### src/rtl/prog_clk_divider.sv
// Programmable clock divider with glitch-free ratio reload at terminal count.
// Optional square-wave output enabled by defining DIV_TOGGLE_OUT_EN.
module prog_clk_divider #(
    parameter int WIDTH     = 8,
    parameter int RESET_DIV = 4
) (
    input  logic             clk,
    input  logic             rst_n,
    input  logic             en,
    input  logic             load,
    input  logic [WIDTH-1:0] div_val,
    output logic [WIDTH-1:0] count_out,
    output logic             tick,
    output logic             pending,
    output logic             div_out
);

    logic [WIDTH-1:0] cnt_q, cnt_d;
    logic [WIDTH-1:0] ratio_q, ratio_d;
    logic [WIDTH-1:0] shadow_q, shadow_d;
    logic             pend_q, pend_d;
    logic             halted;
    logic             tick_int;

    assign halted   = (ratio_q == '0);
    assign tick_int = en && !halted && (cnt_q == ratio_q - WIDTH'(1));

    always_comb begin
        cnt_d    = cnt_q;
        ratio_d  = ratio_q;
        shadow_d = shadow_q;
        pend_d   = pend_q;
        if (halted) begin
            // A halted divider accepts a new ratio at once; there is no period to protect.
            cnt_d  = '0;
            pend_d = 1'b0;
            if (load) begin
                ratio_d = div_val;
            end
        end else begin
            if (en) begin
                cnt_d = tick_int ? '0 : cnt_q + WIDTH'(1);
            end
            if (tick_int) begin
                pend_d = 1'b0;
                if (load) begin
                    ratio_d = div_val;
                end else if (pend_q) begin
                    ratio_d = shadow_q;
                end
            end else if (load) begin
                shadow_d = div_val;
                pend_d   = 1'b1;
            end
        end
    end

    always_ff @(posedge clk) begin
        if (!rst_n) begin
            cnt_q    <= '0;
            ratio_q  <= WIDTH'(RESET_DIV);
            shadow_q <= WIDTH'(RESET_DIV);
            pend_q   <= 1'b0;
        end else begin
            cnt_q    <= cnt_d;
            ratio_q  <= ratio_d;
            shadow_q <= shadow_d;
            pend_q   <= pend_d;
        end
    end

`ifdef DIV_TOGGLE_OUT_EN
    logic tog_q, tog_d;

    always_comb begin
        tog_d = tog_q;
        if (tick_int) begin
            tog_d = ~tog_q;
        end
    end

    always_ff @(posedge clk) begin
        if (!rst_n) begin
            tog_q <= 1'b0;
        end else begin
            tog_q <= tog_d;
        end
    end

    assign div_out = tog_q;
`else
    assign div_out = 1'b0;
`endif

    assign count_out = cnt_q;
    assign tick      = tick_int;
    assign pending   = pend_q;

endmodule

### config.mk
export PLATFORM = ihp-sg13g2
export DESIGN_NAME = prog_clk_divider
export DESIGN_NICKNAME = d
export VERILOG_FILES = /design/src/rtl/prog_clk_divider.sv
export SDC_FILE = /design/constraint.sdc
export NUM_CORES = 1
export LEC_CHECK = 0
export ABC_AREA = 1
export BUFFER_PORTS_ARGS = -buffer_cell sg13g2_buf_2
export CAP_MARGIN = 0
export CORE_UTILIZATION = 35
export CTS_BUF_LIST = sg13g2_buf_8
export CTS_CLUSTER_DIAMETER = 200
export DETAILED_ROUTE_END_ITERATION = 10
export PLACE_DENSITY = 0.54
export SLEW_MARGIN = 5
export SYNTH_ARGS = -nofsm -noshare
export SYNTH_HDL_FRONTEND = slang
export SYNTH_SLANG_ARGS = --single-unit
### constraint.sdc
create_clock -name clk -period 1.4 [get_ports clk]
set_clock_uncertainty 0.05 [all_clocks]
set_input_delay 0.28 -clock clk [delete_from_list [all_inputs] [get_ports clk]]
set_output_delay 0.28 -clock clk [all_outputs]
set_load 0.005 [all_outputs]
### ihp-sg13g2_excerpts/config.mk
# From ihp-sg13g2/config.mk (excerpt)
# A value set with ?= is a default, which the design's own settings replace.
export DONT_USE_CELLS += \
sg13g2_lgcp_1 \
sg13g2_sighold \
sg13g2_slgcp_1 \
sg13g2_dfrbp_2
export IO_PLACER_V ?= Metal2
export IO_PLACER_H ?= Metal3
export CORE_MARGIN ?= 17.5
export PLACE_DENSITY ?= 0.65
export MIN_ROUTING_LAYER    ?= Metal2
export MAX_ROUTING_LAYER    ?= Metal5
### ihp-sg13g2_excerpts/tech.lef
# From ihp-sg13g2/lef/sg13g2_tech.lef (excerpt)
LAYER Metal1
  TYPE ROUTING ;
  DIRECTION HORIZONTAL ;
  PITCH 0.42 ;
  WIDTH 0.16 ;
END Metal1
LAYER Metal2
  TYPE ROUTING ;
  DIRECTION VERTICAL ;
  PITCH 0.48 ;
  WIDTH 0.20 ;
END Metal2
LAYER Metal3
  TYPE ROUTING ;
  DIRECTION HORIZONTAL ;
  PITCH 0.42 ;
  WIDTH 0.20 ;
END Metal3
LAYER Metal4
  TYPE ROUTING ;
  DIRECTION VERTICAL ;
  PITCH 0.48 ;
  WIDTH 0.20 ;
END Metal4
LAYER Metal5
  TYPE ROUTING ;
  DIRECTION HORIZONTAL ;
  PITCH 0.42 ;
  WIDTH 0.20 ;
END Metal5
# From ihp-sg13g2/lef/sg13g2_stdcell.lef (excerpt)
SITE CoreSite
  CLASS CORE ;
  SIZE 0.48 BY 3.78 ;
END CoreSite
### ihp-sg13g2_excerpts/setRC.tcl
# From ihp-sg13g2/setRC.tcl (excerpt)
# kohm/um and pF/um, for estimates until the routed wires are extracted.
set_layer_rc -layer Metal2 -resistance 2.53519E-03 -capacitance 1.69121E-04
set_layer_rc -layer Metal3 -resistance 1.54329E-03 -capacitance 1.82832E-04
set_layer_rc -layer Metal4 -resistance 6.31424E-04 -capacitance 1.66454E-04
set_layer_rc -layer Metal5 -resistance 6.84051E-04 -capacitance 8.57431E-05
set_wire_rc -signal -resistance 2.07259E-03 -capacitance 1.73072E-04
set_wire_rc -clock -resistance 2.48603E-03 -capacitance 1.44812E-04
### ihp-sg13g2_excerpts/cells.lib
/* An excerpt, not the whole library; the values are those that the flow read. Cells: for some kinds
   of gate, the type with the most total area after synthesis of run 1. Some cells of the worst
   setup path after synthesis of run 1 are included. Some of that path's arcs have their delay
   table, with only the index points near the path's slews and loads. Where several tables fit an
   arc's edges, the slowest sets its delay; tables that set no delay on this path are left out. The
   other tables are samples, cut to their first index points. Other cells, attributes and tables are
   omitted. */
/* ihp-sg13g2/lib/sg13g2_stdcell_typ_1p20V_25C.lib */
library (sg13g2_stdcell_typ_1p20V_25C) {
  delay_model : table_lookup;
  capacitive_load_unit (1,pf);
  leakage_power_unit : "1pW";
  time_unit : "1ns";
  voltage_unit : "1V";
  input_threshold_pct_fall : 50;
  input_threshold_pct_rise : 50;
  nom_temperature : 25;
  nom_voltage : 1.2;
  output_threshold_pct_fall : 50;
  output_threshold_pct_rise : 50;
  slew_lower_threshold_pct_fall : 20;
  slew_lower_threshold_pct_rise : 20;
  slew_upper_threshold_pct_fall : 80;
  slew_upper_threshold_pct_rise : 80;
  operating_conditions (sg13g2_stdcell_typ_1p20V_25C) {
    process : 1;
    temperature : 25;
    voltage : 1.2;
  }
  lu_table_template (TIMING_DELAY_7x7ds1) {
    variable_1 : input_net_transition;
    variable_2 : total_output_net_capacitance;
  }
  power_lut_template (passive_POWER_7x1ds1) {
    variable_1 : input_transition_time;
  }
  cell (sg13g2_buf_8) {
    area : 23.5872;
    pin (X) {
      direction : "output";
      function : "A";
      max_capacitance : 2.4;
      timing () {
        related_pin : "A";
        timing_sense : positive_unate;
        timing_type : combinational;
        cell_fall (TIMING_DELAY_7x7ds1) {
          index_1 ("0.0186, 0.0966, 0.174");
          index_2 ("0.001, 0.1872");
          values ( \
            "0.0630408, 0.128584", \
            "0.100198, 0.166951", \
            "0.124937, 0.193854" \
          );
        }
      }
    }
    pin (A) {
      direction : "input";
      capacitance : 0.00856578;
      rise_capacitance : 0.00870885;
      fall_capacitance : 0.00842272;
    }
  }
  cell (sg13g2_dfrbpq_1) {
    area : 48.9888;
    cell_leakage_power : 510.516;
    pin (Q) {
      direction : "output";
      function : "IQ";
      max_capacitance : 0.3;
      timing () {
        related_pin : "CLK";
        timing_sense : non_unate;
        timing_type : rising_edge;
        cell_fall (TIMING_DELAY_7x7ds1) {
          index_1 ("0.0186, 0.0966");
          index_2 ("0.001, 0.0234, 0.039");
          values ( \
            "0.154285, 0.209118, 0.243731", \
            "0.191894, 0.246853, 0.281603" \
          );
        }
      }
    }
    pin (CLK) {
      direction : "input";
      capacitance : 0.00276968;
      rise_capacitance : 0.00296935;
      fall_capacitance : 0.00253673;
      internal_power () {
        rise_power (passive_POWER_7x1ds1) {
          index_1 ("0.0186, 0.0966, 0.174");
          values ( \
            "0.0110468, 0.0106605, 0.0106869" \
          );
        }
      }
    }
    pin (D) {
      direction : "input";
      capacitance : 0.00141962;
      rise_capacitance : 0.00140953;
      fall_capacitance : 0.00142972;
    }
    pin (RESET_B) {
      direction : "input";
      capacitance : 0.00508666;
      rise_capacitance : 0.00509659;
      fall_capacitance : 0.00507838;
    }
    ff (IQ,IQN) {
      clear : "RESET_B'";
      clocked_on : "CLK";
      next_state : "D";
    }
  }
  cell (sg13g2_inv_1) {
    area : 5.4432;
    cell_leakage_power : 63.0032;
    pin (Y) {
      direction : "output";
      function : "!(A)";
      max_capacitance : 0.3;
    }
    pin (A) {
      direction : "input";
      capacitance : 0.00286745;
      rise_capacitance : 0.0029192;
      fall_capacitance : 0.00281571;
    }
  }
  cell (sg13g2_mux2_1) {
    area : 18.144;
    pin (X) {
      direction : "output";
      function : "(!S*A0)+(S*A1)";
      max_capacitance : 0.3;
      timing () {
        related_pin : "S";
        timing_sense : negative_unate;
        timing_type : combinational;
        when : "(A0 * !A1)";
        cell_fall (TIMING_DELAY_7x7ds1) {
          index_1 ("0.0186, 0.0966");
          index_2 ("0.001, 0.0234");
          values ( \
            "0.138607, 0.204684", \
            "0.171992, 0.237997" \
          );
        }
      }
    }
    pin (A0) {
      direction : "input";
      capacitance : 0.00278055;
      rise_capacitance : 0.00282301;
      fall_capacitance : 0.00273808;
    }
    pin (A1) {
      direction : "input";
      capacitance : 0.00288461;
      rise_capacitance : 0.0029269;
      fall_capacitance : 0.00284232;
    }
    pin (S) {
      direction : "input";
      capacitance : 0.00505031;
      rise_capacitance : 0.00509659;
      fall_capacitance : 0.00500403;
    }
  }
  cell (sg13g2_nand2_1) {
    area : 7.2576;
    cell_leakage_power : 81.2456;
    pin (Y) {
      direction : "output";
      function : "!(A*B)";
      max_capacitance : 0.3;
      timing () {
        related_pin : "A";
        timing_sense : negative_unate;
        timing_type : combinational;
        cell_rise (TIMING_DELAY_7x7ds1) {
          index_1 ("0.0186, 0.0966");
          index_2 ("0.001, 0.0234");
          values ( \
            "0.022718, 0.0868603", \
            "0.0437056, 0.129513" \
          );
        }
      }
    }
    pin (A) {
      direction : "input";
      capacitance : 0.00288593;
      rise_capacitance : 0.00292764;
      fall_capacitance : 0.00284422;
    }
    pin (B) {
      direction : "input";
      capacitance : 0.00297812;
      rise_capacitance : 0.00309603;
      fall_capacitance : 0.0028602;
    }
  }
  cell (sg13g2_nand3_1) {
    area : 9.072;
    pin (Y) {
      direction : "output";
      function : "!(A*B*C)";
      max_capacitance : 0.3;
      timing () {
        related_pin : "B";
        timing_sense : negative_unate;
        timing_type : combinational;
        cell_fall (TIMING_DELAY_7x7ds1) {
          index_1 ("0.0186, 0.0966");
          index_2 ("0.001, 0.0234");
          values ( \
            "0.0533148, 0.188643", \
            "0.0793009, 0.223065" \
          );
        }
      }
    }
    pin (A) {
      direction : "input";
      capacitance : 0.00287977;
      rise_capacitance : 0.00291574;
      fall_capacitance : 0.0028438;
    }
    pin (B) {
      direction : "input";
      capacitance : 0.00300949;
      rise_capacitance : 0.00311491;
      fall_capacitance : 0.00290407;
    }
    pin (C) {
      direction : "input";
      capacitance : 0.00297917;
      rise_capacitance : 0.00310025;
      fall_capacitance : 0.00285809;
    }
  }
  cell (sg13g2_nand4_1) {
    area : 10.8864;
    pin (Y) {
      direction : "output";
      function : "!(A*B*C*D)";
      max_capacitance : 0.3;
      timing () {
        related_pin : "A";
        timing_sense : negative_unate;
        timing_type : combinational;
        cell_fall (TIMING_DELAY_7x7ds1) {
          index_1 ("0.0186, 0.0966");
          index_2 ("0.001, 0.0234");
          values ( \
            "0.0571422, 0.23621", \
            "0.0832838, 0.269501" \
          );
        }
      }
    }
    pin (A) {
      direction : "input";
      capacitance : 0.00287103;
      rise_capacitance : 0.00290247;
      fall_capacitance : 0.00283958;
    }
    pin (B) {
      direction : "input";
      capacitance : 0.00301034;
      rise_capacitance : 0.00310698;
      fall_capacitance : 0.00291369;
    }
    pin (C) {
      direction : "input";
      capacitance : 0.00302907;
      rise_capacitance : 0.00313842;
      fall_capacitance : 0.00291972;
    }
    pin (D) {
      direction : "input";
      capacitance : 0.00299934;
      rise_capacitance : 0.00312127;
      fall_capacitance : 0.00287742;
    }
  }
  cell (sg13g2_nor2_1) {
    area : 7.2576;
    cell_leakage_power : 82.9235;
    pin (Y) {
      direction : "output";
      function : "!(A+B)";
      max_capacitance : 0.3;
    }
    pin (A) {
      direction : "input";
      capacitance : 0.00304068;
      rise_capacitance : 0.00301218;
      fall_capacitance : 0.00306918;
    }
    pin (B) {
      direction : "input";
      capacitance : 0.00291906;
      rise_capacitance : 0.00299277;
      fall_capacitance : 0.00284534;
    }
  }
  cell (sg13g2_nor2_2) {
    area : 10.8864;
    pin (Y) {
      direction : "output";
      function : "!(A+B)";
      max_capacitance : 0.3;
      timing () {
        related_pin : "B";
        timing_sense : negative_unate;
        timing_type : combinational;
        cell_rise (TIMING_DELAY_7x7ds1) {
          index_1 ("0.0186, 0.0966, 0.174, 0.3294");
          index_2 ("0.001, 0.0234");
          values ( \
            "0.0310609, 0.0993172", \
            "0.0515849, 0.133242", \
            "0.062146, 0.161613", \
            "0.0767924, 0.204997" \
          );
        }
      }
    }
    pin (A) {
      direction : "input";
      capacitance : 0.00580332;
      rise_capacitance : 0.0057576;
      fall_capacitance : 0.00584904;
    }
    pin (B) {
      direction : "input";
      capacitance : 0.00560432;
      rise_capacitance : 0.00575112;
      fall_capacitance : 0.00545751;
    }
  }
}
Word level (Yosys, flattened, before mapping)

Cells that the tools add are included.

Register bits after elaboration: 25
Logic and storage cells: 27

Add/sub/neg operators: 2
Eq/ne operators: 3
Mux-type cells: 6
Bitwise gates (word level): 3
Reduce and logical (&&, ||, !) cells: 9

Operator list:

| kind                                              | count |
|---|---|
| two-way mux 8 bit                                 | 6 |
| adder 8 x 1 -> 8 bit (second input constant)      | 1 |
| == test 8 bit                                     | 1 |
| zero test 8 bit                                   | 1 |
| subtractor 8 x 1 -> 8 bit (second input constant) | 1 |
| AND reduction 3 bit                               | 2 |
| inequality test 3 bit (second input constant)     | 1 |
| NOT 1 bit                                         | 3 |
| OR reduction 3 bit                                | 1 |
| logical AND 1 bit                                 | 2 |
| inequality test 2 bit (second input constant)     | 1 |
| nonzero test 2 bit                                | 1 |
| OR reduction 2 bit                                | 1 |
| zero test 1 bit                                   | 1 |

Logic depth before layout (Yosys ltp)

Gate-level depths: netlist of run 1.

Word-level depth: 6
Mapped depth: 15
Gate-level depth less buffers: 14

Least setup slack after synthesis of run 1

Ideal clock, no wire load.

Path kind: register -> register
From: reg ratio_q[1]
To: reg ratio_q[2]
Arrival time: 1.258 ns
Data required time: 1.223 ns
Path slack: -0.035 ns
Stages on the path, launching flop included: 11
Clock period less this slack: 1.435 ns
Cell sequence: dfrbpq_1 -> nor2_2 -> nand3_1 -> nor2_2 -> nand4_1 -> buf_8 -> nand2_1 -> buf_2 -> mux2_1 -> nand3_1 -> nand3_1

Word-level cells in the longest chain between the ends: 6

RTL lines:

| element                                                           | line | text |
|---|---|---|
| from (decl)                                                       | 19   | `logic [WIDTH-1:0] ratio_q, ratio_d;` |
| from (signal assigned)                                            | 61   | `ratio_q <= WIDTH'(RESET_DIV);` |
| from (signal assigned)                                            | 66   | `ratio_q <= ratio_d;` |
| branches (longest 6 deep; another with subtractor 8 x 1 -> 8 bit) | n/a  |  |

Parallel ways; which one is timed is not known.
A chain may end at the register's enable or synchronous reset.

Worst setup path in the final report of run 1

From: reg ratio_q[1]
To: out tick

Word-level cells in the longest chain between the ends: 4

RTL lines:

| element                                                           | line | text |
|---|---|---|
| branches (longest 3 deep; another with subtractor 8 x 1 -> 8 bit) | n/a  |  |
| logical AND 1 bit *                                               | 26   | `assign tick_int = en && !halted && (cnt_q == ratio_q - WIDTH'(1));` |
| to (decl)                                                         | 13   | `output logic tick,` |

Every way passes the cells marked *.

Use of the excerpt's cells after synthesis of run 1

Cells by type:

| cell             | count | area (um^2) |
|---|---|---|
| dfrbpq_1         | 25    | 1224.7 |
| nand2_1          | 48    | 348.4 |
| nor2_1           | 26    | 188.7 |
| nand3_1          | 19    | 172.4 |
| inv_1            | 24    | 130.6 |
| nand4_1          | 11    | 119.8 |
| buf_8            | 2     | 47.2 |
| nor2_2           | 3     | 32.7 |
| mux2_1           | 1     | 18.1 |
| other types (16) | 62    | 611.5 |
| total            | 221   | 2894.0 |

Slew, load and delay along the worst setup path after synthesis of run 1

Ideal clock, no wire load.

Path kind: register -> register
Launch clock arrival: 0.0000 ns

Arcs:

| cell     | pins   | edges      | input slew (ns) | load capacitance (pF) | cell delay (ns) | arrival at the output (ns) |
|---|---|---|---|---|---|---|
| dfrbpq_1 | CLK->Q | rise->fall | 0.0000          | 0.0184                | 0.1879          | 0.1879 |
| nor2_2   | B->Y   | fall->rise | 0.0644          | 0.0139                | 0.0868          | 0.2747 |
| nand3_1  | A->Y   | rise->fall | 0.0808          | 0.0141                | 0.1490          | 0.4237 |
| nor2_2   | B->Y   | fall->rise | 0.1432          | 0.0088                | 0.0899          | 0.5136 |
| nand4_1  | A->Y   | rise->fall | 0.0746          | 0.0084                | 0.1369          | 0.6505 |
| buf_8    | A->X   | fall->fall | 0.1339          | 0.0190                | 0.1187          | 0.7692 |
| nand2_1  | A->Y   | fall->rise | 0.0272          | 0.0176                | 0.0745          | 0.8437 |
| buf_2    | A->X   | rise->rise | 0.0843          | 0.0328                | 0.1369          | 0.9806 |
| mux2_1   | S->X   | rise->fall | 0.0780          | 0.0029                | 0.1695          | 1.1500 |
| nand3_1  | C->Y   | fall->rise | 0.0348          | 0.0031                | 0.0441          | 1.1941 |
| nand3_1  | B->Y   | rise->fall | 0.0428          | 0.0014                | 0.0640          | 1.2581 |

Arrival time: 1.2581 ns
Data required time: 1.2228 ns
Path slack: -0.0354 ns

==> flow_summary.json, run 1 <==
{
  "outcome": "finished with violations",
  "violations": "setup timing",
  "cts-root-buf": "buf_8",
  "seq_area_frac_synth_pct": 42.32,
  "worst_ep_required_time_ns": 1.07,
  "p_clk_share_pct": 17.8,
  "gp_congestion": 0.4552,
  "synthSimpleGateAreaFrac_pct": 40.38,
  "syn_to_final_growth_pct": 33.29,
  "worst_pin_slew_ns": 0.1619,
  "switching_share_pct": 27.23,
  "setup_violations": 26,
  "critical_path_peak_fanout": 3,
  "clk_latency_ns": 0.15,
  "maxCapViolCount": 0,
  "vias": 1432,
  "grt_antenna_before_repair": 0,
  "synth_top_area_share_pct": 42.32,
  "min_period_over_period_pct": 110.0,
  "startpoint_type": "register",
  "synth_comb_area_leader": "simple AND/OR/NAND/NOR gates",
  "ios": 23,
  "diodes": 0,
  "io_buffers": 21,
  "synthTopCellsByArea": "dfrbpq_1 42%, nand2_1 12%, nor2_1 6.5%",
  "numClockSinks": 25,
  "rows": 23,
  "die_h_um": 125.9,
  "drtIter0Drc": 37,
  "synth_compound_area_share_pct": 3.574,
  "cts_buffer_depth": 2,
  "grt_pass1_vias": 1496,
  "die-area_mm2": 0.01586,
  "ir_drop_uv": 9750,
  "avgSynthCellArea_um2": 13.09,
  "wl_um": 4960,
  "p_per_area_mw_per_mm2": 668.9,
  "clock.fmax_ghz": 0.6492,
  "clk_pin_slew_ns": 0.03,
  "drive_gt1_share_pct": 26.05,
  "worstHoldPathCells": 2,
  "ys_ff_latch": 25,
  "drv_slew": 0,
  "layout_setup_ws_ns": -0.1404,
  "synth.most_common_cell": "nand2_1",
  "synthMuxAreaShare_pct": 0.6270,
  "finalHoldViolCount": 0,
  "ant_nets": 0,
  "synth_ff_type": "dfrbpq_1",
  "first_pass_iters": 4,
  "dp_slack_ns": -0.1072,
  "cts_made_buffers": 5,
  "coreArea_mm2": 0.007845,
  "power_mw": 2.580,
  "fp.dieW_um": 125.9,
  "seq_power_share_pct": 45.5,
  "grt_max_degree": 9,
  "dp_hpwl_um": 3956,
  "grt_util_all_layers_pct": 4.647,
  "cts_tree": "done",
  "taps": 0,
  "grt_overflow": 0,
  "critPathArrivalTime_ns": 1.21,
  "crit_type": "reg -> out",
  "rsz0062_at_grt": "true",
  "synth_cell_types": 25,
  "reg2reg_depth": 12,
  "synth_commonest_cells": "48 x nand2_1, 26 x nor2_1, 25 x dfrbpq_1",
  "drc": 0,
  "initial_core_util_pct": 36.89,
  "wire_per_inst_um": 15.95,
  "p_int_mw": 1.878,
  "htreeDepth": 2,
  "p_leak_nw": 265.1,
  "syn_inst": 221,
  "p_sw_uw": 702.6,
  "yosys_warnings": 1,
  "yosysTopAreaCell": "dfrbpq_1",
  "slew_headroom_pct": 93.54,
  "fin_crit_ns": 1.540,
  "grt_first_pass_wirelength_um": 8316,
  "nNetsFinal": 322,
  "endpoint_kind": "output pin",
  "synth_area_mm2": 0.002894,
  "synthXorXnorAreaFrac_pct": 4.013,
  "hp-class": "reg -> reg",
  "drv_fanout": 0,
  "via_per_inst": 4.605,
  "combPwrFrac_pct": 36.7
}
## power groups by stage
| stage | registers [mW] | logic [mW] | clock network [mW] |
|---|---|---|---|
| 6_report | 1.17 | 0.947 | 0.460 |
| 5_1_grt | 1.18 | 1.06 | 0.502 |
| 4_1_cts | 1.17 | 0.839 | 0.478 |
| 3_5_place_dp | 1.18 | 0.793 | 0 |
| 3_3_place_gp | 1.18 | 0.784 | 0 |
| 2_1_floorplan | 1.18 | 0.556 | 0 |
## layout make-up
cell class | count | area [um^2]
clock buffers | 5 | 117.9
clock inverters | 3 | 16.33
fillers | 493 | 3988
inverters | 25 | 143.3
multi-input cells | 159 | 1531
flip-flops and latches | 25 | 1228
tie cells | 26 | 188.7
repair buffers | 68 | 631.4
## cell usage in the layout, fill, tap and decap left out, types with 4 or more instances in the layout
cell type | netlist | final
nor2_1 | 26 | 22
buf_2 | 3 | 28
tiehi | 1 | 25
nand3_1 | 19 | 19
nor2_2 | 3 | 7
a21oi_1 | 9 | 8
nand2_1 | 48 | 35
dfrbpq_1 | 25 | 23
nor3_2 | 0 | 6
buf_1 | 5 | 33
inv_2 | 1 | 4
nor2b_1 | 15 | 14
nand4_1 | 11 | 11
inv_1 | 24 | 24
nand2_2 | 5 | 18
buf_8 | 2 | 9
xnor2_1 | 7 | 7
## logic make-up (layout without fill, tap and decap cells)
logic type             count (synthesis)  after routing
AND/OR/NAND/NOR                      139            139
buffers and inverters                 35            101
XOR/XNOR                               8              8
AO/OA/AOI/OAI                         11             11
other                                  2             26
multiplexers                           1              1
flip-flops                            25             25
## worst paths after layout
path	slack, ns	startpoint	endpoint
min reg2reg	0.25	shadow_q[5]	shadow_q[5]
max	-0.14	ratio_q[1]	tick
min	0.25	shadow_q[5]	shadow_q[5]
max reg2reg	-0.12	ratio_q[1]	count_out[4]
## per-layer routing
layer | track usage [%] | vias to the layer above | wire length [um]
Metal5 | 0 | - | 0
Metal4 | 0 | 0 | 9
Metal3 | 7.120 | 4 | 2041
Metal2 | 12.08 | 557 | 2909
Metal1 | - | 871 | -
## worst max-delay path, cell delays in order, from the launching register on
cell	delay [ns]
dfrbpq_2	0.19
nor2_2	0.06
nand3_1	0.13
nor2_2	0.12
buf_1	0.09
nand4_1	0.11
buf_2	0.11
buf_1	0.06
nand4_1	0.06
nor4_2	0.05
buf_2	0.08
## metrics by stage
step | cell area, um^2 | hold WS [ns] | std cells | util, % | setup TNS, ns
6_report | 3857 | 0.2533 | 311 | 49.17 | -2.568
5_1_grt | 3857 | 0.2718 | 311 | 49.17 | -6.262
4_1_cts | 3701 | 0.2580 | 308 | 47.18 | -2.680
3_5_place_dp | 3498 | 0.2485 | 297 | 44.59 | -2.027
3_3_place_gp | 3498 | 0.2451 | 297 | 44.59 | -1.695
2_1_floorplan | 3092 | 0.2342 | 245 | - | -0.3558
## registers in the layout, summed over array words and instances, names as in the netlist
signal,cells
shadow_q,8
count_out,8
pending,1
ratio_q,8
## what timing repair did
action,CTS,global route
hold buffers,0,0
setup endpoints to repair,26,26
gates resized for setup,11,27
setup buffers,5,4
pin swaps,10,13
hold endpoints to repair,0,0
Power figures use the tool's default switching activity.
==> run 2, diff against run 1 <==
==> constraint.sdc (replaced) <==
create_clock -name clk -period 1.4 [get_ports clk]
set_clock_uncertainty 0.05 [all_clocks]
set_input_delay 0.21 -clock clk [delete_from_list [all_inputs] [get_ports clk]]
set_output_delay 0.21 -clock clk [all_outputs]
set_load 0.005 [all_outputs]
==> run 2 against run 1 <==
Net effect: final area up 0.42%; combinational power up 2.2%; first-iteration DRC count is 81% higher; sequential share of layout area fell by 0.13 points; fmax down 2.4%; wire length grew 7.2%; global-route usage grew 0.23 points; flip-flop and latch count stayed put; total power increased by 0.66%; the flow still finishes with violations (setup timing); count of clock-buffer cells in the layout unchanged; critical path type is now reg -> reg; largest cell class unchanged.
==> flow_summary.json, run 2 (synthesis results as in run 1) <==
{
  "reg2reg_slack_ns": -0.18,
  "hp-class": "in -> reg",
  "rr_startpoint": "ratio_q[1]",
  "outcome": "finished with violations",
  "die-area_mm2": 0.01586,
  "crit_start": "ratio_q[1]",
  "initial_core_util_pct": 36.89,
  "startpoint_type": "register",
  "gp_congestion": 0.4558,
  "drv_slew": 0,
  "die_h_um": 125.9,
  "htreeDepth": 2,
  "cts_tree": "done",
  "min_period_over_period_pct": 112.7,
  "grt_first_pass_wirelength_um": 8647,
  "worst_ep_required_time_ns": 1.37,
  "rows": 23,
  "crit_cells": 18,
  "utilization_pct": 49.38,
  "layout_commonest_cell": "nand2_1",
  "final_cell_mix": "41 x nand2_1, 37 x buf_1, 25 x inv_1, 25 x tiehi, 25 x buf_2",
  "nNetsFinal": 323,
  "fin_crit_ns": 1.578,
  "cts_made_buffers": 5,
  "ant_nets": 0,
  "setup_violations": 26,
  "drive_gt1_share_pct": 26.60,
  "cp_slowest_cell": "dfrbpq_2",
  "cts_hold_buffers": 0,
  "wire_per_inst_um": 17.04,
  "drtIter0Drc": 67,
  "numClockSinks": 25,
  "r2r-end": "ratio_q[3]",
  "ios": 23,
  "placed_cells": 293,
  "critPathArrivalTime_ns": 1.55,
  "ir_drop_uv": 5666,
  "stdcell_area_mm2": 0.003874,
  "p_clk_share_pct": 17.4,
  "coreArea_mm2": 0.007845,
  "fp.dieW_um": 125.9,
  "place_area_mm2": 0.003500,
  "path_common_cell": "nand2_2",
  "vias": 1496,
  "io_buffers": 21,
  "critical_path_peak_fanout": 5,
  "grt_max_degree": 9,
  "maxCapViolCount": 0,
  "seq_power_share_pct": 45.3,
  "switching_share_pct": 27.68,
  "wl_um": 5317,
  "grt_overflow": 0,
  "drv_fanout": 0,
  "grt_util_all_layers_pct": 4.880,
  "crit_path_end": "ratio_q[3]",
  "syn_to_final_growth_pct": 33.86,
  "violations": "setup timing",
  "via_per_inst": 4.795,
  "grt_antenna_before_repair": 0,
  "p_leak_nw": 258.7,
  "p_per_area_mw_per_mm2": 670.5,
  "grt_pass1_vias": 1573,
  "cp_cell_sequence": "nor2_2, buf_1, buf_2, nand2_2, nand2_1, nand2_1, nand2b_1, nand2_1, nor2_2, buf_1, nand3_1, nor2_2, nand2_2, nand2_2, nand2_2, buf_4, nand2_2, nor2b_1",
  "cts_buffer_depth": 2,
  "clk_latency_ns": 0.14,
  "reg2reg_depth": 18,
  "taps": 0,
  "cp_top_family": "simple AND/OR/NAND/NOR gates",
  "worst_pin_slew_ns": 0.1844,
  "p_int_mw": 1.878,
  "p_sw_uw": 719.1,
  "cp.buffers_inverters": 4,
  "finalHoldViolCount": 0,
  "crit_type": "reg -> reg",
  "slew_headroom_pct": 92.64,
  "wl_metal2_um": 3083,
  "crit_path_max_incr_delay_ns": 0.18,
  "diodes": 0,
  "dr_wl_metal3_um": 2138,
  "combPwrFrac_pct": 37.3,
  "endpoint_kind": "register",
  "instances_no_fill": 312,
  "first_pass_iters": 4,
  "clock.fmax_ghz": 0.6337,
  "drc": 0,
  "dp_hpwl_um": 4065,
  "layout_setup_ws_ns": -0.1780,
  "rsz0062_at_grt": "true",
  "dr_wl_metal4_um": 95,
  "cts-root-buf": "buf_8",
  "clk_pin_slew_ns": 0.03
}
-- run 2: cell count changes in the layout (fill, tap and decap cells not counted), sizes merged --
cell / delta
buf: +1
-- run 2: tightest hold or removal path, cell delays in order --
cell and delay, ns:
buf_2 0.09, nand2_1 0.05, nor2b_1 0.03
-- run 2: what timing repair did --
item	in CTS	in global routing
setup endpoints to repair	26	26
hold endpoints to repair	0	0
resized for setup	27	9
pin swaps	9	18
setup buffers	5	6
-- run 2: power groups by stage --
stage	Clock (mW)	Sequential, mW	Combinational [mW]
floorplan	0	1.18	0.556
global placement	0	1.18	0.821
detailed placement	0	1.18	0.818
CTS	0.470	1.18	0.904
global route	0.502	1.19	1.08
finish	0.453	1.18	0.968
-- run 2: cell type report --
type | count | area, um^2
clock buffers | 5 | 117.9
clock inverters | 3 | 16.33
fillers | 517 | 3972
inverters | 25 | 145.2
multi-input cells | 159 | 1553
flip-flops and latches | 25 | 1228
tie cells | 26 | 188.7
repair buffers | 69 | 624.2
-- run 2: per-layer routing --
layer	track usage [%]	share of wire, %	up-vias
Metal5	0	0	-
Metal4	0	1.8	0
Metal3	7.550	40	14
Metal2	12.59	58	607
Metal1	-	-	875
-- run 2: worst min path at each step --
stage,startpoint,endpoint,depth (start not counted)
5_1_grt,rst_n,ratio_q[7],3
6_report,rst_n,ratio_q[6],3
4_1_cts,rst_n,ratio_q[6],3
2_1_floorplan,shadow_q[0],shadow_q[0],2
3_5_place_dp,shadow_q[0],shadow_q[0],2
3_3_place_gp,shadow_q[7],shadow_q[7],2
-- run 2: stage by stage --
| stage | hold WS, ns | worst slack [ns] | total power [mW] | TNS (ns) |
|---|---|---|---|---|
| 3_3_place_gp | 0.2436 | -0.09993 | 2.001 | -1.733 |
| 5_1_grt | 0.2351 | -0.3215 | 2.771 | -7.154 |
| 3_5_place_dp | 0.2489 | -0.1127 | 2.001 | -1.997 |
| 2_1_floorplan | 0.2342 | -0.02042 | 1.735 | -0.3558 |
| 4_1_cts | 0.2168 | -0.1609 | 2.553 | -3.114 |
| 6_report | 0.2281 | -0.1780 | 2.597 | -3.150 |
==> run 3, diff against run 2 <==
--- a/config.mk
+++ b/config.mk
@@ -13,6 +13,7 @@
 export CTS_CLUSTER_DIAMETER = 200
 export DETAILED_ROUTE_END_ITERATION = 10
 export PLACE_DENSITY = 0.54
+export SETUP_SLACK_MARGIN = 0.2
 export SLEW_MARGIN = 5
 export SYNTH_ARGS = -nofsm -noshare
 export SYNTH_HDL_FRONTEND = slang
==> run 3 against run 2 <==
Net effect: the run still ends with setup timing unresolved; final area up 0.98%; combinational power up 2%; global-route usage about the same; clock power up 1%; utilization up 0.49 points; cell count up 0.32%; critical endpoint is now tick; largest cell class unchanged; largest power group unchanged; highest routed layer unchanged.
==> flow_summary.json, run 3 (synthesis results as in run 1) <==
{
  "violations": "setup timing",
  "grt_pass1_vias": 1636,
  "dp_hpwl_um": 4079,
  "cp_cell_sequence": "nor2_2, nand3_1, buf_2, nand3_1, nand2_1, nor2_2, buf_1, nand4_1, nor4_2, buf_2",
  "worst_ep_required_time_ns": 1.14,
  "crit_type": "reg -> out",
  "crit_start": "ratio_q[1]",
  "wire_per_inst_um": 16.48,
  "gp_congestion": 0.4544,
  "grt_antenna_before_repair": 0,
  "first_pass_iters": 4,
  "reg2reg_slack_ns": -0.10,
  "crit_path_max_incr_delay_ns": 0.19,
  "ant_nets": 0,
  "rr_startpoint": "ratio_q[1]",
  "hold_path.startpoint": "rst_n",
  "critPathArrivalTime_ns": 1.26,
  "die-area_mm2": 0.01586,
  "drv_slew": 0,
  "min_period_over_period_pct": 108.6,
  "p_per_area_mw_per_mm2": 669.7,
  "fp.dieW_um": 125.9,
  "cts-root-buf": "buf_8",
  "grt_overflow": 0,
  "clk_pin_slew_ns": 0.03,
  "cp_slowest_cell": "dfrbpq_2",
  "rows": 23,
  "power_mw": 2.620,
  "grt_first_pass_wirelength_um": 8733,
  "setup_violations": 26,
  "rsz0062_at_grt": "true",
  "ios": 23,
  "outcome": "finished with violations",
  "drv_fanout": 0,
  "hp-class": "in -> reg",
  "layout_setup_ws_ns": -0.1204,
  "cts_buffer_depth": 2,
  "cp.buffers_inverters": 3,
  "htreeDepth": 2,
  "syn_to_final_growth_pct": 35.17,
  "nNetsFinal": 324,
  "clock.fmax_ghz": 0.6577,
  "fillers": 499,
  "diodes": 0,
  "cp_top_family": "simple AND/OR/NAND/NOR gates",
  "wl_um": 5158,
  "endpoint_kind": "output pin",
  "drc": 0,
  "finalHoldViolCount": 0,
  "startpoint_type": "register",
  "drtIter0Drc": 47,
  "grt_max_degree": 9,
  "vias": 1510,
  "numClockSinks": 25,
  "fin_crit_ns": 1.520,
  "io_buffers": 21,
  "cts_hold_buffers": 0,
  "maxCapViolCount": 0,
  "fin_hold_ws_ns": 0.1932,
  "worst_pin_slew_ns": 0.1704,
  "seq_area_mm2": 0.001230,
  "drive_gt1_share_pct": 28.75,
  "grt_util_all_layers_pct": 4.919,
  "cts_made_buffers": 5,
  "p_leak_nw": 260.8,
  "final_cell_mix": "39 x nand2_1, 33 x buf_1, 30 x buf_2, 25 x inv_1, 25 x tiehi",
  "ir_drop_uv": 4997,
  "die_h_um": 125.9,
  "via_per_inst": 4.824,
  "layout_commonest_cell": "nand2_1",
  "clk_latency_ns": 0.15,
  "cts_tree": "done",
  "multi_input_area_mm2": 0.001557,
  "critical_path_peak_fanout": 3,
  "slew_headroom_pct": 93.20,
  "coreArea_mm2": 0.007845,
  "taps": 0,
  "initial_core_util_pct": 36.89
}
==> run 3: cell types whose count changed in the layout (fill, tap and decap cells not counted), moves of 2 or more <==
cell | previous run | this run
buf_1 | 37 | 33
nand2_2 | 12 | 14
nand2_1 | 41 | 39
buf_2 | 25 | 30
==> run 3: area by class of cell <==
cell class              count  area share [%]
clock buffers               5           3.015
clock inverters             3          0.4174
inverters                  25           3.896
multi-input cells         159           39.80
flip-flops and latches     25           31.45
tie cells                  26           4.824
repair buffers             70           16.60
==> run 3: through the flow <==
step / instances / setup TNS, ns / setup WS (ns) / util, % / area (um^2)
final: 313 / -1.553 / -0.1204 / 49.86 / 3912
after floorplan: 245 / -0.3560 / -0.02042 / - / 3094
after global placement: 296 / -1.473 / -0.09446 / 44.80 / 3514
after CTS: 310 / -1.902 / -0.1586 / 48.70 / 3821
after detailed placement: 296 / -1.523 / -0.1014 / 44.80 / 3514
after global routing: 313 / -5.015 / -0.2332 / 49.86 / 3912
==> run 3: report_power, final <==
group	switching [mW]	internal [mW]
Clock	0.188	0.270
Combinational	0.492	0.492
Sequential	0.0457	1.13
==> run 3: layer usage <==
layer | GRT usage, % | wire length, um | up-vias
Metal5 | 0 | 0 | -
Metal4 | 0 | 20 | 0
Metal3 | 7.663 | 2107 | 4
Metal2 | 12.62 | 3031 | 626
Metal1 | - | - | 880
==> run 3: tightest hold or removal path, cell delays in order <==
cell     delay, ns
buf_2         0.07
nand2_1       0.05
nor2b_2       0.03
==> run 3: repair_timing <==
action                                  4_1_cts  5_1_grt
hold endpoints to repair                      0        0
endpoints found under the setup margin       26       26
gates resized for setup                      28       15
pin swaps                                     9       15
setup buffers                                 6        3
==> run 3: final timing paths <==
kind / cells after the start / endpoint
max reg2reg: 15 / ratio_q[7]
min reg2reg: 2 / shadow_q[5]
min: 3 / ratio_q[6]
max: 10 / tick
